===== src/rtl/quad_updown_decoder.sv =====
// quad_updown_decoder
//   x4 quadrature decoder. Phases A/B are synchronized, then each cycle the
//   synchronized pair is compared with the pair from the previous cycle. A legal
//   Gray step moves Count up or down. A change in both bits at once is flagged
//   as an error. Every output is registered.
//
// Ports
//   Clk       system clock; all logic on the rising edge
//   reset     synchronous active-low reset
//   A, B      encoder phases, asynchronous to Clk
//   clr       synchronous clear of Count and err_flag (active high)
//   Count     wrapping position count, WIDTH bits
//   UpOrDown  direction of the last legal step (1 = up)
//   step      one-cycle pulse per legal step
//   err       one-cycle pulse per illegal transition
//   err_flag  sticky error, cleared by clr or reset

module quad_updown_decoder #(
    parameter int unsigned WIDTH       = 4,
    parameter int unsigned SYNC_STAGES = 2
) (
    input  logic             Clk,
    input  logic             reset,
    input  logic             A,
    input  logic             B,
    input  logic             clr,
    output logic [WIDTH-1:0] Count,
    output logic             UpOrDown,
    output logic             step,
    output logic             err,
    output logic             err_flag
);

    localparam int unsigned PrimeW = $clog2(SYNC_STAGES + 1);
    localparam logic [PrimeW-1:0] PrimeLast = PrimeW'(SYNC_STAGES);

    typedef enum logic [0:0] {StPrime, StRun} state_e;

    state_e             state_q, state_d;
    logic [PrimeW-1:0]  prime_cnt_q, prime_cnt_d;
    logic [SYNC_STAGES-1:0] a_sync_q, b_sync_q;
    logic [1:0]         ab_s;
    logic [1:0]         prev_ab_q;
    logic [WIDTH-1:0]   count_q, count_d;
    logic               dir_q, dir_d;
    logic               step_q, step_d;
    logic               err_q, err_d;
    logic               flag_q, flag_d;
    logic               is_up, is_dn, is_bad;

    assign ab_s = {a_sync_q[SYNC_STAGES-1], b_sync_q[SYNC_STAGES-1]};

    // Classify {previous, current} phase pair. Up order is 00->01->11->10->00.
    always_comb begin
        is_up  = 1'b0;
        is_dn  = 1'b0;
        is_bad = 1'b0;
        case ({prev_ab_q, ab_s})
            4'b00_01, 4'b01_11, 4'b11_10, 4'b10_00: is_up  = 1'b1;
            4'b00_10, 4'b10_11, 4'b11_01, 4'b01_00: is_dn  = 1'b1;
            4'b00_11, 4'b11_00, 4'b01_10, 4'b10_01: is_bad = 1'b1;
            default: ;
        endcase
    end

    // Next-state and output logic
    always_comb begin
        state_d     = state_q;
        prime_cnt_d = prime_cnt_q;
        count_d     = count_q;
        dir_d       = dir_q;
        step_d      = 1'b0;
        err_d       = 1'b0;
        flag_d      = flag_q;

        unique case (state_q)
            StPrime: begin
                // Hold off decoding until the synchronizer and prev_ab carry
                // real pin values, so the value at reset release is absorbed.
                if (prime_cnt_q == PrimeLast) begin
                    state_d     = StRun;
                    prime_cnt_d = '0;
                end else begin
                    prime_cnt_d = prime_cnt_q + PrimeW'(1);
                end
            end
            StRun: begin
                if (is_up) begin
                    count_d = count_q + WIDTH'(1);
                    dir_d   = 1'b1;
                    step_d  = 1'b1;
                end else if (is_dn) begin
                    count_d = count_q - WIDTH'(1);
                    dir_d   = 1'b0;
                    step_d  = 1'b1;
                end else if (is_bad) begin
                    err_d  = 1'b1;
                    flag_d = 1'b1;
                end
            end
            default: state_d = StPrime;
        endcase

        // clr overrides only the count and the sticky flag; pulses and
        // direction still report what was decoded.
        if (clr) begin
            count_d = '0;
            flag_d  = 1'b0;
        end
    end

    always_ff @(posedge Clk) begin
        if (!reset) begin
            state_q     <= StPrime;
            prime_cnt_q <= '0;
            a_sync_q    <= '0;
            b_sync_q    <= '0;
            prev_ab_q   <= 2'b00;
            count_q     <= '0;
            dir_q       <= 1'b0;
            step_q      <= 1'b0;
            err_q       <= 1'b0;
            flag_q      <= 1'b0;
        end else begin
            state_q     <= state_d;
            prime_cnt_q <= prime_cnt_d;
            a_sync_q    <= {a_sync_q[SYNC_STAGES-2:0], A};
            b_sync_q    <= {b_sync_q[SYNC_STAGES-2:0], B};
            prev_ab_q   <= ab_s;
            count_q     <= count_d;
            dir_q       <= dir_d;
            step_q      <= step_d;
            err_q       <= err_d;
            flag_q      <= flag_d;
        end
    end

    assign Count    = count_q;
    assign UpOrDown = dir_q;
    assign step     = step_q;
    assign err      = err_q;
    assign err_flag = flag_q;

endmodule


===== config.mk =====
export PLATFORM = asap7
export DESIGN_NAME = quad_updown_decoder
export DESIGN_NICKNAME = d
export VERILOG_FILES = /design/src/rtl/quad_updown_decoder.sv
export SDC_FILE = /design/constraint.sdc
export NUM_CORES = 1
export LEC_CHECK = 0
export CAP_MARGIN = 20
export CORE_UTILIZATION = 60
export CORNER = BC
export DETAILED_ROUTE_END_ITERATION = 6
export DONT_BUFFER_PORTS = 1
export PLACE_DENSITY = 0.78
export REMOVE_ABC_BUFFERS = 1
export SYNTH_ARGS = -nofsm -noshare
export SYNTH_HDL_FRONTEND = slang
export SYNTH_SLANG_ARGS = --single-unit
export TNS_END_PERCENT = 50

===== constraint.sdc =====
# times in ps, capacitances in fF
create_clock -name Clk -period 260 [get_ports Clk]
set_input_delay 26 -clock Clk [delete_from_list [all_inputs] [get_ports Clk]]
set_output_delay 26 -clock Clk [all_outputs]
set_load 0.5 [all_outputs]

==> flow_summary.ini, run 1 <==
[power]
irDropWorstVdd_mv = 3.72
p_seq_share_pct = 59.2
comb_power_share_pct = 13.4
p_per_area_mw_per_mm2 = 15500
p_sw_uw = 46.8
switching_share_pct = 25.2
pwr-share-clk_pct = 27.4
p_int_uw = 139
leakage_nw = 7.36

[placed_design]
gp_congestion = 0.480
numPortBuffers = 0
place_ws_ps = 83.9
dpl.hpwl_um = 99.1
placedCellCount = 107

[global_routing]
grt_pass1_vias = 566
overflow = 0
grt_use_total_pct = 4.67
grt_max_degree = 13
grt_pass1_wl_um = 209

[cts]
htree_levels = 1
clockBufferDepth = 2
clk_latency_ps = 32
cts_sinks = 17
root_buffer = BUFx2
clk_pin_slew_ps = 21
cts_tree = built
postCtsSetupBuffers = 0
post_cts_resized = 0
cts_hold_buf = 3
cts_buffers = 3

[timing]
slew_violations = 0
finalHoldViolations = 0
fin_ws_ps = 86.6
worst_slew_pin_slew_ps = 59.2
fin_setup_tns_ps = 0
rsz0062_at_grt = false
fin_crit_sh_pct = 66.7
finalClockSkew_ps = 2.20
holdWs_ps = 2.59
min_period_ps = 173
slew_headroom_pct = 81.5
setup_viol = 0
fmax_mhz = 5770

[worst_setup_path]
required_ps = 286
cp.arrival_ps = 199
reg2reg_depth = 6
crit_path_start_kind = flip-flop
cp_max_fo = 4
worstSetupEndpointType = flip-flop
critPathKind = flip-flop to flip-flop
rrSetupSlack_ps = 87

[synthesis]
synth_area_leader_cell = DFFHQNx1
ys_top_cells_by_area = DFFHQNx1 46%, AND2x2 9.0%, INVx1 6.5%
synth_seq_cells = 17
postSynthAreaPerCell_um2 = 0.136
synth.distinct_cells = 22
synth_top_cell_area_share_pct = 46.2
synth_commonest_cells = 17 x DFFHQNx1, 16 x INVx1, 11 x AND2x2
yosysMostFrequentCell = DFFHQNx1
netlist_instances = 79
ys_warn_count = 1
synthArstFlopShare_pct = 0
ys_seq_area_share_pct = 46.2
synth_top_flop_cell = DFFHQNx1
syn-cell-area_um2 = 10.7

[route]
vias = 572
vias_per_cell = 5.02
drtIter0Drc = 7
wl_per_cell_um = 1.11
totalWireLength_um = 126
antenna_left = 0
first_pass_iters = 2
remaining_drc_errors = 0

[finish]
fin_nets = 91
area_delta_synth_final_pct = 11.5
final_cells = 114
drive_above_1_share_pct = 35.7
diodes = 0

[worst_hold_path]
whs_path_depth = 2
min_path_type = input pin to flip-flop

[run_status]
run_status = finished, final reports clean

[floorplan]
start_util_pct = 63.7
die_w_um = 6.23
coreArea_um2 = 16.8
die_area_um2 = 38.8
io_pins = 13
num_rows = 15
die_h_um = 6.23

[flow_run]
cap_violations = 0
==> stage by stage <==
stage          total power [mW]  area (um^2)  utilization (%)
2_1_floorplan             0.135         10.6                -
6_report                  0.185         12.0             71.1
5_1_grt                   0.190         12.0             71.1
4_1_cts                   0.186         12.0             71.1
3_3_place_gp              0.136         11.5             68.1
3_5_place_dp              0.137         11.5             68.1
==> state kept, by name, summed over array words and instances, names as in the netlist <==
| register | cells |
|---|---|
| a_sync_q | 2 |
| prev_ab_q | 2 |
| step | 1 |
| err_flag | 1 |
| err | 1 |
| prime_cnt_q | 2 |
| state_q | 1 |
| Count | 4 |
| UpOrDown | 1 |
| b_sync_q | 2 |
==> cells by family after synthesis <==
logic type,share of synthesized area (%)
compound gates,10.3
xor+xnor,11.0
fa+ha+maj,1.90
buf+inv,7.88
flops,46.2
simple gates,22.7
==> power groups by stage <==
stage / clock network [mW] / registers, mW / logic, mW
after floorplan: 0 / 0.113 / 0.0219
after global placement: 0 / 0.114 / 0.0227
after detailed placement: 0 / 0.114 / 0.0229
after CTS: 0.0516 / 0.110 / 0.0249
after global routing: 0.0542 / 0.110 / 0.0258
final: 0.0508 / 0.110 / 0.0248
==> path summary, 6_finish.rpt <==
kind	from	end
setup / recovery	b_sync_q[1]	Count[2]
hold / removal	B	b_sync_q[0]
setup reg to reg	b_sync_q[1]	Count[2]
hold reg to reg	b_sync_q[0]	b_sync_q[1]
==> placed cells by master, fill, tap and decap left out <==
master and count:
OA21x2 4, OR3x1 1, DFFHQNx1 17, OA211x2 1, AND2x4 1, FAx1 1
OAI21x1 1, INVx1 16, NAND2x1 2, NAND2x2 1, NOR2x1 2, AND5x1 1
BUFx2 7, AOI21x1 1, OAI22x1 1, XOR2x1 2, AND3x1 6, AND4x1 1
XNOR2x2 3, AND2x2 11, AO21x2 2, XNOR2x1 2
==> per-layer routing <==
metal | wire length, um | track usage, % | vias up
M3 | 59 | 9.03 | 23
M6 | 0 | 0 | 0
M4 | 16 | 3.01 | 10
M2 | 42 | 7.78 | 295
M7 | 0 | 0 | -
M5 | 7 | 3.33 | 0
M1 | - | - | 244
==> critical path, stage by stage (launching register included) <==
cell      delay [ps]
DFFHQNx1          49
XOR2x1            25
NAND2x2           13
FAx1              20
XNOR2x2           26
AND3x1            18
OA21x2            15
==> final cells by class <==
| cell class | instances | area, um^2 |
|---|---|---|
| sequential | 17 | 4.96 |
| multi-input combinational | 44 | 4.93 |
| fill | 98 | 4.87 |
| tap | 30 | 0.875 |
| inverter | 16 | 0.700 |
| clock buffer | 4 | 0.292 |
| timing repair buffer | 3 | 0.219 |
Note: power is estimated with default switching activity, not from simulation.
==> inputs of run 2 (changes only) <==
CORE_UTILIZATION = 59   (was 60)
PLACE_DENSITY = 0.77   (was 0.78)
clock period = 160 ps   (was 260 ps; I/O delays follow)
==> flow_summary.ini, run 2 (same netlist as run 1, synthesis figures left out) <==
[route]
vias = 653
dr_wl_m4_um = 20
vias_per_cell = 4.95
antenna_left = 0
wl_m2_um = 43
remaining_drc_errors = 0
first_pass_iters = 2
wl_per_cell_um = 1.05
m3_length_um = 69
totalWireLength_um = 138
drtIter0Drc = 12
route.top_layer_used = M5

[finish]
final_common_cell = BUFx2
largest_reg_flops = 4
final_cell_mix = 20 x BUFx2, 17 x DFFHQNx1, 16 x INVx1
fin_nets = 109
final_cells = 132
diodes = 0
drive_above_1_share_pct = 47.1
final_area_um2 = 13.4
area_delta_synth_final_pct = 24.5

[power]
irDropWorstVdd_mv = 4.66
p_seq_share_pct = 56.5
comb_power_share_pct = 17.4
leakage_nw = 8.74
p_int_uw = 234
p_per_area_mw_per_mm2 = 23300
switching_share_pct = 24.9
p_sw_uw = 77.6
pwr-share-clk_pct = 26.2
finalPower_uw = 311

[cts]
clk_pin_slew_ps = 21
cts_buffers = 3
clockBufferDepth = 2
htree_levels = 1
root_buffer = BUFx2
clk_latency_ps = 32
post_cts_resized = 0
cts_tree = built
cts_sinks = 17

[placed_design]
gp_congestion = 0.483
placedCellCount = 111
numPortBuffers = 0
dpl.hpwl_um = 105
placed_cell_area_um2 = 11.8
place_ws_ps = -11.2

[floorplan]
die_h_um = 6.26
die_area_um2 = 39.2
start_util_pct = 62.9
die_w_um = 6.26
coreArea_um2 = 17.1
num_rows = 15
io_pins = 13

[worst_setup_path]
critPathKind = flip-flop to flip-flop
required_ps = 185
cp_max_fo = 3
worstSetupEndpointType = flip-flop
crit_path_start_kind = flip-flop
cp.arrival_ps = 194

[timing]
slew_violations = 0
finalHoldViolations = 0
slew_headroom_pct = 89.3
fmax_mhz = 5910
holdWs_ps = 4.92
worst_slew_pin_slew_ps = 34.2
rsz0062_at_grt = true
setup_viol = 3
fin_ws_ps = -9.19
fin_crit_sh_pct = 106
min_period_ps = 169
finalClockSkew_ps = 2.06

[global_routing]
grt_use_total_pct = 5.27
overflow = 0
grt_max_degree = 14
grt_pass1_wl_um = 247
grt_pass1_vias = 685

[worst_hold_path]
min_path_type = input pin to flip-flop

[flow_run]
cap_violations = 0

[run_status]
violations = negative setup slack
run_status = finished, violations left
==> run 2: layout make-up <==
class,instances,area [um^2]
Inverter,16,0.700
Sequential cell,17,4.96
Fill cell,72,3.70
Clock buffer,4,0.292
Multi-Input combinational cell,44,4.93
Tap cell,30,0.875
Timing Repair Buffer,21,1.60
==> run 2: worst max-delay path, stage by stage (launching register included) <==
cell	delay, ps
DFFHQNx1	49
XOR2x1	25
NAND2x2	10
FAx1	18
XNOR2x2	27
AND3x1	18
OA21x2	15
==> run 2: path summary, 6_finish.rpt <==
path | startpoint | endpoint | slack [ps] | depth (start not counted)
setup / recovery | b_sync_q[1] | Count[2] | -9 | 6
hold / removal | B | b_sync_q[0] | 5 | 3
setup reg to reg | b_sync_q[1] | Count[2] | -9 | 6
hold reg to reg | err_flag | err_flag | 48 | 2
==> run 2: through the flow <==
step	TNS (ps)	util [%]
global route	-26.1	78.3
CTS	-10.1	77.8
floorplan	-17.7	-
finish	-12.6	78.3
global placement	-13.1	69.2
detailed placement	-18.5	69.2
==> run 2: timing repair <==
item	4_1_cts	5_1_grt
setup buffers	0	1
hold buffers	16	0
endpoints found under the setup margin	2	4
pin swaps	2	5
hold endpoints to repair	15	0
==> run 2: power by group through the flow <==
stage	Sequential [mW]	Clock, mW	Combinational (mW)
after global placement	0.182	0	0.0423
after CTS	0.176	0.0831	0.0532
after detailed placement	0.182	0	0.0428
after global routing	0.176	0.0873	0.0566
final	0.176	0.0815	0.0540
after floorplan	0.184	0	0.0355
==> run 2: routing by layer <==
| layer | up-vias | track usage [%] |
|---|---|---|
| M1 | 280 | - |
| M4 | 6 | 3.10 |
| M6 | 0 | 0 |
| M5 | 0 | 2.35 |
| M7 | - | 0 |
| M2 | 335 | 9.32 |
| M3 | 32 | 11.1 |
==> inputs of run 3 (changes only) <==
CORE_UTILIZATION = 60   (was 59)
CTS_CLUSTER_SIZE = 24   (was not set)
PLACE_DENSITY = 0.78   (was 0.77)
clock period = 200 ps   (was 160 ps; I/O delays follow)
==> flow_summary.ini, run 3 (same netlist as run 1, synthesis figures left out) <==
[global_routing]
grt_max_degree = 14
overflow = 0
grt_pass1_vias = 620
grt_pass1_wl_um = 233
use_m3_pct = 10.1
busiest_layer = M2
use_m2_pct = 10.2
grt_use_total_pct = 5.20
use_m4_pct = 2.43

[timing]
slew_headroom_pct = 89.4
worst_slew_pin_slew_ps = 33.8
finalClockSkew_ps = 2.91
rsz0062_at_grt = false
fin_setup_tns_ps = 0
finalHoldViolations = 0
slew_violations = 0
fmax_mhz = 5840
fin_ws_ps = 28.7
setup_viol = 0
min_period_ps = 171
fin_crit_sh_pct = 85.7

[route]
wl_per_cell_um = 1.14
first_pass_iters = 3
antenna_left = 0
dr_wl_m4_um = 14
vias = 599
totalWireLength_um = 134
remaining_drc_errors = 0
vias_per_cell = 5.08
wl_m2_um = 47
m3_length_um = 66
drtIter0Drc = 7

[placed_design]
place_ws_ps = 23.8
numPortBuffers = 0
dpl.hpwl_um = 99.1
gp_congestion = 0.474

[worst_setup_path]
reg2reg_depth = 6
cp.arrival_ps = 200
startpoint = b_sync_q[1]
crit_path_start_kind = flip-flop
required_ps = 228
worstSetupEndpointType = flip-flop
critPathKind = flip-flop to flip-flop
cp_max_fo = 4
r2r_start = b_sync_q[1]

[cts]
clockBufferDepth = 2
htree_levels = 1
clk_latency_ps = 33
cts_buffers = 3
cts_sinks = 17
clk_pin_slew_ps = 23
cts_tree = built
post_cts_resized = 0
root_buffer = BUFx2

[floorplan]
die_h_um = 6.23
coreArea_um2 = 16.8
start_util_pct = 63.7
die_w_um = 6.23
num_rows = 15
io_pins = 13
die_area_um2 = 38.8

[finish]
final_cell_mix = 17 x DFFHQNx1, 16 x INVx1, 11 x AND2x2
drive_above_1_share_pct = 38.6
fillers = 88
final_common_cell = DFFHQNx1
fin_nets = 95
diodes = 0
largest_reg_flops = 4
area_delta_synth_final_pct = 15.9

[worst_hold_path]
min_path_type = input pin to flip-flop
whs_path_depth = 3
hold_start = clr

[power]
irDropWorstVdd_mv = 5.05
leakage_nw = 7.81
finalPower_uw = 274
p_per_area_mw_per_mm2 = 22000

[flow_run]
cap_violations = 0

[run_status]
run_status = finished, final reports clean
==> run 3: worst paths after layout <==
kind	to	slack (ps)
hold / removal	Count[3]	3
setup reg to reg	Count[2]	29
hold reg to reg	a_sync_q[1]	43
setup / recovery	Count[2]	29
==> run 3: power breakdown <==
| group | internal (mW) | switching, mW |
|---|---|---|
| Combinational | 0.0199 | 0.0170 |
| Sequential | 0.135 | 0.00532 |
| Clock | 0.0540 | 0.0419 |
==> run 3: critical path, cell delays in order, from the launching register on <==
cell and delay, ps:
DFFHQNx1 50, XOR2x1 25, NAND2x2 13, FAx1 20
XNOR2x2 26, AND3x1 18, OA21x2 15
==> run 3: routing by layer <==
metal	share of wire, %	vias up
M7	0	-
M6	0	0
M5	4.5	0
M4	10	9
M3	49	30
M2	35	307
M1	-	253
==> run 3: layout make-up <==
type / count / area (um^2) / share of cell area, %
tap: 30 / 0.875 / 7.03
inverter: 16 / 0.700 / 5.63
multi-input combinational: 44 / 4.93 / 39.6
sequential: 17 / 4.96 / 39.9
timing repair buffer: 7 / 0.525 / 4.22
clock buffer: 4 / 0.452 / 3.63
==> run 3: metrics by stage <==
stage               util, %  area [um^2]  hold slack [ps]  cells
floorplan                 -         10.6             20.0     77
global placement       68.6         11.5             21.5    108
detailed placement     68.6         11.5             21.3    108
CTS                    73.4         12.4            0.382    117
global route           73.9         12.4             2.26    118
finish                 73.9         12.4             3.13    118
==> run 3: timing repair <==
item | CTS | global route
hold buffers | 5 | 1
endpoints found under the hold margin | 13 | 1
setup buffers | 0 | 0
